## src/rtl/dma_wb_fifo_slave_pkg.sv

```systemverilog
// dma_wb_fifo_slave shared types: bus cycle types, FSM states and
// the per-beat decode bundle used by the slave and its FIFOs.
package dma_wb_fifo_slave_pkg;

  localparam logic [2:0] CTI_CLASSIC = 3'b000;
  localparam logic [2:0] CTI_INCR    = 3'b010;
  localparam logic [2:0] CTI_EOB     = 3'b111;

  localparam int LVL_W = 9;

  typedef enum logic [1:0] {
    S_IDLE,
    S_BURST,
    S_RESP
  } state_t;

  typedef struct packed {
    logic ack;
    logic err;
    logic retry;
    logic eod;
    logic push;
    logic pop;
  } beat_t;

  function automatic logic addr_hit(
    input logic [31:0] a,
    input logic [15:0] base
  );
    return (a[31:16] == base) && (a[2:0] == 3'b000);
  endfunction

endpackage

```

## src/rtl/dma_wb_fifo_slave_fifo.sv

```systemverilog
// Synchronous FIFO with occupancy output; push when full and
// pop when empty are dropped.
module dma_wb_fifo_slave_fifo
  import dma_wb_fifo_slave_pkg::*;
#(
  parameter int DEPTH = 16,
  parameter int W     = 64
) (
  input  logic             clk,
  input  logic             rstn,
  input  logic             push,
  input  logic             pop,
  input  logic [W-1:0]     wdata,
  output logic [W-1:0]     rdata,
  output logic [LVL_W-1:0] level,
  output logic             full,
  output logic             empty
);

  localparam int AW = $clog2(DEPTH);

  logic [W-1:0]  mem [DEPTH];
  logic [AW-1:0] wr_ptr;
  logic [AW-1:0] rd_ptr;
  logic          do_push;
  logic          do_pop;

  assign full    = (level == LVL_W'(DEPTH));
  assign empty   = (level == '0);
  assign do_push = push && !full;
  assign do_pop  = pop && !empty;
  assign rdata   = mem[rd_ptr];

  always_ff @(posedge clk) begin
    if (!rstn) begin
      wr_ptr <= '0;
      rd_ptr <= '0;
      level  <= '0;
    end else begin
      if (do_push) wr_ptr <= wr_ptr + AW'(1);
      if (do_pop)  rd_ptr <= rd_ptr + AW'(1);
      level <= level + LVL_W'(do_push) - LVL_W'(do_pop);
    end
  end

  // storage carries no reset; pointers alone define what is valid
  always_ff @(posedge clk) begin
    if (rstn && do_push) mem[wr_ptr] <= wdata;
  end

endmodule

```

## src/rtl/dma_wb_fifo_slave.sv

```systemverilog
// Wishbone-style 64-bit slave bridging bus beats to TX/RX FIFOs.
// Define DMA_WB_FIFO_SLAVE_EOD_EN to generate eod on the last RX word.
module dma_wb_fifo_slave
  import dma_wb_fifo_slave_pkg::*;
#(
  parameter int          FIFO_DEPTH = 16,
  parameter logic [15:0] BASE_ADDR  = 16'h0000
) (
  input  logic        clk,
  input  logic        rstn,
  input  logic        cyc,
  input  logic        stb,
  input  logic        lock,
  input  logic        we,
  input  logic [2:0]  cti,
  input  logic [7:0]  sel,
  input  logic [31:0] addr,
  input  logic [63:0] wdat,
  output logic [63:0] rdat,
  output logic        ack,
  output logic        err,
  output logic        retry,
  output logic        eod,
  output logic [63:0] tx_data,
  output logic        tx_valid,
  input  logic        tx_ready,
  input  logic [63:0] rx_data,
  input  logic        rx_valid,
  output logic        rx_ready,
  output logic [8:0]  tx_level,
  output logic [8:0]  rx_level
);

  state_t      state;
  state_t      state_nx;
  beat_t       beat;
  logic        accept;
  logic        bad;
  logic        w_err;
  logic        w_retry;
  logic        w_ok;
  logic        r_retry;
  logic        r_ok;
  logic        tx_full;
  logic        tx_empty;
  logic        rx_full;
  logic        rx_empty;
  logic        eod_d;
  logic        tx_push;
  logic        rx_pop;
  logic [63:0] rx_head;
  logic        unused_lock;

  assign unused_lock = lock;
  assign tx_valid    = !tx_empty;
  assign rx_ready    = !rx_full;
  assign tx_push     = accept && beat.push;
  assign rx_pop      = accept && beat.pop;

`ifdef DMA_WB_FIFO_SLAVE_EOD_EN
  assign eod_d = (rx_level == LVL_W'(1));
`else
  assign eod_d = 1'b0;
`endif

  always_comb begin
    bad     = !addr_hit(addr, BASE_ADDR);
    w_err   = !bad && we && (sel != 8'hFF);
    w_retry = !bad && we && (sel == 8'hFF) && tx_full;
    w_ok    = !bad && we && (sel == 8'hFF) && !tx_full;
    r_retry = !bad && !we && rx_empty;
    r_ok    = !bad && !we && !rx_empty;
  end

  always_comb begin
    beat = '0;
    unique case (1'b1)
      bad, w_err:       beat.err = 1'b1;
      w_retry, r_retry: beat.retry = 1'b1;
      w_ok: begin
        beat.ack  = 1'b1;
        beat.push = 1'b1;
      end
      r_ok: begin
        beat.ack = 1'b1;
        beat.pop = 1'b1;
        beat.eod = eod_d;
      end
      default: beat = '0;
    endcase
  end

  always_ff @(posedge clk) begin
    if (!rstn) state <= S_IDLE;
    else       state <= state_nx;
  end

  always_comb begin
    state_nx = state;
    accept   = 1'b0;
    unique case (state)
      S_IDLE, S_BURST: begin
        accept = cyc && stb;
        if (state == S_BURST && !cyc) begin
          state_nx = S_IDLE;
        end else if (accept) begin
          // a failed beat always ends the burst
          if (beat.err || beat.retry) begin
            state_nx = S_RESP;
          end else begin
            case (cti)
              CTI_INCR:             state_nx = S_BURST;
              CTI_CLASSIC, CTI_EOB: state_nx = S_RESP;
              default:              state_nx = S_RESP;
            endcase
          end
        end
      end
      S_RESP:  state_nx = S_IDLE;
      default: state_nx = S_IDLE;
    endcase
  end

  always_ff @(posedge clk) begin
    if (!rstn) begin
      ack   <= 1'b0;
      err   <= 1'b0;
      retry <= 1'b0;
      eod   <= 1'b0;
      rdat  <= '0;
    end else begin
      ack   <= accept && beat.ack;
      err   <= accept && beat.err;
      retry <= accept && beat.retry;
      eod   <= accept && beat.eod;
      rdat  <= rx_pop ? rx_head : '0;
    end
  end

  dma_wb_fifo_slave_fifo #(
    .DEPTH (FIFO_DEPTH),
    .W     (64)
  ) u_tx (
    .clk   (clk),
    .rstn  (rstn),
    .push  (tx_push),
    .pop   (tx_ready),
    .wdata (wdat),
    .rdata (tx_data),
    .level (tx_level),
    .full  (tx_full),
    .empty (tx_empty)
  );

  dma_wb_fifo_slave_fifo #(
    .DEPTH (FIFO_DEPTH),
    .W     (64)
  ) u_rx (
    .clk   (clk),
    .rstn  (rstn),
    .push  (rx_valid),
    .pop   (rx_pop),
    .wdata (rx_data),
    .rdata (rx_head),
    .level (rx_level),
    .full  (rx_full),
    .empty (rx_empty)
  );

endmodule

```

## config.mk

```make
export PLATFORM = asap7
export DESIGN_NAME = dma_wb_fifo_slave
export DESIGN_NICKNAME = d
export VERILOG_FILES = /design/src/rtl/dma_wb_fifo_slave_pkg.sv /design/src/rtl/dma_wb_fifo_slave_fifo.sv /design/src/rtl/dma_wb_fifo_slave.sv
export SDC_FILE = /design/constraint.sdc
export NUM_CORES = 2
export LEC_CHECK = 0
export ABC_AREA = 0
export BUFFER_PORTS_ARGS = -buffer_cell BUFx2_ASAP7_75t_R
export CORE_MARGIN = 2.5
export CORE_UTILIZATION = 25
export CORNER = TC
export DETAILED_ROUTE_END_ITERATION = 16
export PLACE_DENSITY_LB_ADDON = 0.05
export SLEW_MARGIN = 5
export SYNTH_ARGS = -nofsm -noshare
export SYNTH_HDL_FRONTEND = slang
export SYNTH_SLANG_ARGS = --single-unit
```

## constraint.sdc

```tcl
# times in ps, capacitances in fF
create_clock -name clk -period 1130 [get_ports clk]
set_clock_uncertainty 20 [all_clocks]
set_input_delay 339 -clock clk [delete_from_list [all_inputs] [get_ports clk]]
set_output_delay 339 -clock clk [all_outputs]
set_load 5 [all_outputs]
```

==> impl_metrics.json <==
{
  "synth-main-ff-cell": "DFFHQNx1",
  "synthSimpleGateAreaFrac_pct": 23.44,
  "setup_viol": 0,
  "syn_nets": 11727,
  "portBuffers": 315,
  "ys_top_cells_by_count": "2154 x DFFHQNx1, 2009 x NAND2x1, 1224 x AO21x1",
  "synth_comb_area_leader": "compound AO/OA/AOI/OAI gates",
  "cts_setup_buffers": 0,
  "startpoint_type": "flip-flop",
  "ios": 331,
  "wl_per_cell_um": 3.337,
  "hpwlAfterDp_mm": 23.66,
  "ys_seq_area_share_pct": 43.53,
  "worst_slew_pin_slew_ps": 325.7,
  "clk_root_buffer_cell": "BUFx16f",
  "finalHoldViolations": 0,
  "drc": 0,
  "placementRows": 280,
  "fp.coreArea_um2": 5740,
  "fin_crit_sh_pct": 88.27,
  "ys_async_sr_fraction_pct": 0,
  "synthAdderAreaFrac_pct": 0.02829,
  "synth.most_common_cell": "DFFHQNx1",
  "insertion_delay_ps": 131,
  "holdBufCountCts": 0,
  "fin_crit_ps": 997.4,
  "nNetsFinal": 11384,
  "diodes": 0,
  "finalSetupTns_ps": 0,
  "clock_sinks": 2154,
  "die_area_um2": 6557,
  "drt_wl_total_mm": 41.02,
  "ys_warn_count": 1,
  "status": "finished with violations",
  "cts_tree": "built",
  "powerDensity_nw_per_um2": 4089,
  "end_kind": "primary output",
  "die_h_um": 80.97,
  "leakage_nw": 1510,
  "vias": 95741,
  "vias_per_cell": 7.789,
  "synth-compound-area-share_pct": 24.07,
  "cp.required_ps": 771,
  "placed_cells": 12032,
  "ctsResizeCount": 0,
  "ant_nets": 0,
  "initial_core_util_pct": 25.14,
  "synth.area.top_cells": "DFFHQNx1 44%, NAND2x1 12%, OA21x2 8.2%, OA211x2 7.8%, AO21x1 7.4%",
  "grt_pass1_wl_mm": 57.41,
  "avgSynthCellArea_um2": 0.1250,
  "hp-class": "reg2reg",
  "htreeDepth": 4,
  "die_w_um": 80.97,
  "synthCells": 11546,
  "first_iter_violations": 1753,
  "slew_violations": 22,
  "crit_fanout": 92,
  "clk_path_buf_depth": 4,
  "path_class": "reg2out",
  "synth_top_area_share_pct": 43.53,
  "rsz0062_at_grt": "no",
  "fin_cells": 12292,
  "grt_pass1_vias": 84846,
  "yosysUniqueCellTypes": 33,
  "drtPass1Iterations": 5,
  "maxSlewHeadroom_pct": -1.779,
  "gp_congestion": 0.5296,
  "clk_pin_slew_ps": 15,
  "cp.arrival_ps": 638,
  "numCtsBuffers": 145,
  "failed_checks": "max-slew violations",
  "synth_xor_xnor_area_share_pct": 0.2556,
  "grt-ovfl-total": 0,
  "max-vdd-ir-drop_uv": 1974,
  "grt_max_degree": 139,
  "syn2layout_area_growth_pct": 5.598,
  "yosys.area.top_type": "DFFHQNx1",
  "netlist_area_um2": 1443,
  "drive_above_1_share_pct": 27.01,
  "max-cap-violations": 0,
  "globalRouteTotalUtil_pct": 7.184,
  "ys_seq_elements": 2154,
  "fmax_mhz": 1003
}
## power breakdown
group	internal (W)	total (W)	leakage, nW	switching (W)
registers	0.00256	0.00272	469	0.000161
logic	0.000595	0.00114	918	0.000546
clock network	0.00148	0.00237	122	0.000890
total	0.00463	0.00623	1510	0.00160
## layer usage
layer  global-route usage, %  part of all wire [%]  wire length (um)  vias up
M1                         -                     -                 -    37130
M2                     16.85                    43             17760    55160
M3                     15.21                    49             20230     2963
M4                     1.214                   4.6              1894      486
M5                     1.377                   2.8              1139        2
M6                         0                     0                 0        0
M7                         0                     0                 0        -
## stage by stage
stage | hold WS [ps] | util [%] | cell area (um^2) | total power, W | setup WS [ps]
2_1_floorplan | 43.70 | - | 1443 | 0.003776 | 390.4
3_3_place_gp | 44.85 | 25.11 | 1441 | 0.003937 | 257.2
3_5_place_dp | 44.83 | 25.14 | 1443 | 0.003939 | 259.8
4_1_cts | 45.50 | 26.49 | 1521 | 0.006295 | 87.35
5_1_grt | 46.32 | 26.55 | 1524 | 0.006427 | 89.97
6_report | 45.28 | 26.55 | 1524 | 0.006231 | 132.6
## cells by family after synthesis
| logic type | after synthesis |
|---|---|
| AO/OA/AOI/OAI | 3425 |
| XOR/XNOR | 23 |
| adder cells (fa/ha/maj) | 2 |
| buffers and inverters | 2098 |
| flip-flops | 2154 |
| other | 1 |
| AND/OR/NAND/NOR | 3843 |
## cells in the final DEF (no fill, tap or decap), types with 2 or more instances in the layout
cell and count:
INVx3 12, INVx5 4, BUFx3 134, OR4x1 25, OR2x2 75, XNOR2x2 21, INVx8 5, DFFHQNx3 8
OAI21x1 67, OR5x1 12, AO31x2 3, BUFx4f 28, OR3x1 399, OA21x2 1162, NAND3x1 7, AND5x1 11
AND4x1 19, XOR2x2 2, INVx4 4, BUFx2 344, AOI21x1 3, DFFHQNx1 2146, BUFx24 149, NOR3x1 3
FAx1 2, AND3x1 216, INVx1 1062, AO21x1 1224, NOR2x1 1046, CKINVDCx12 2, BUFx6f 60, OA211x2 962
BUFx10 39, BUFx16f 17, AND2x2 20, NAND2x1 2009
## sequential cells by signal, summed over array words and instances, names as in the netlist, 4 cells and up, named ones only
name and count:
rdat 64, u_tx.level 9, u_rx.wr_ptr 4, u_rx.mem 1024, u_tx.rd_ptr 4, u_tx.mem 1024, u_rx.rd_ptr 4, u_rx.level 9
u_tx.wr_ptr 4
## worst max-delay path, cell delays in order (launching register included)
cell and delay (ps):
DFFHQNx3 112, BUFx10 69, OA211x2 80, OR3x1 32, AND3x1 18, AO21x1 37, BUFx2 39
## layout make-up
class | count | area (um^2)
fill | 24772 | 4216
inverter | 1069 | 47.02
timing repair buffer | 539 | 52.12
tap | 983 | 28.66
sequential | 2154 | 628.3
clock inverter | 21 | 2.668
clock buffer | 232 | 75.28
multi-input combinational | 7293 | 689.6
tie | 1 | 0.04374
## worst paths after layout
check | start | endpoint | slack, ps | cells after the start
hold / removal | u_tx.mem[10][25] | u_tx.mem[10][25] | 45 | 2
hold reg to reg | u_tx.mem[10][25] | u_tx.mem[10][25] | 45 | 2
setup / recovery | flip-flop | tx_data[20] | 133 | 6
setup reg to reg | u_tx.level[4] | u_tx.mem[10][47] | 524 | 9
Note: power is estimated with default switching activity, not from simulation.
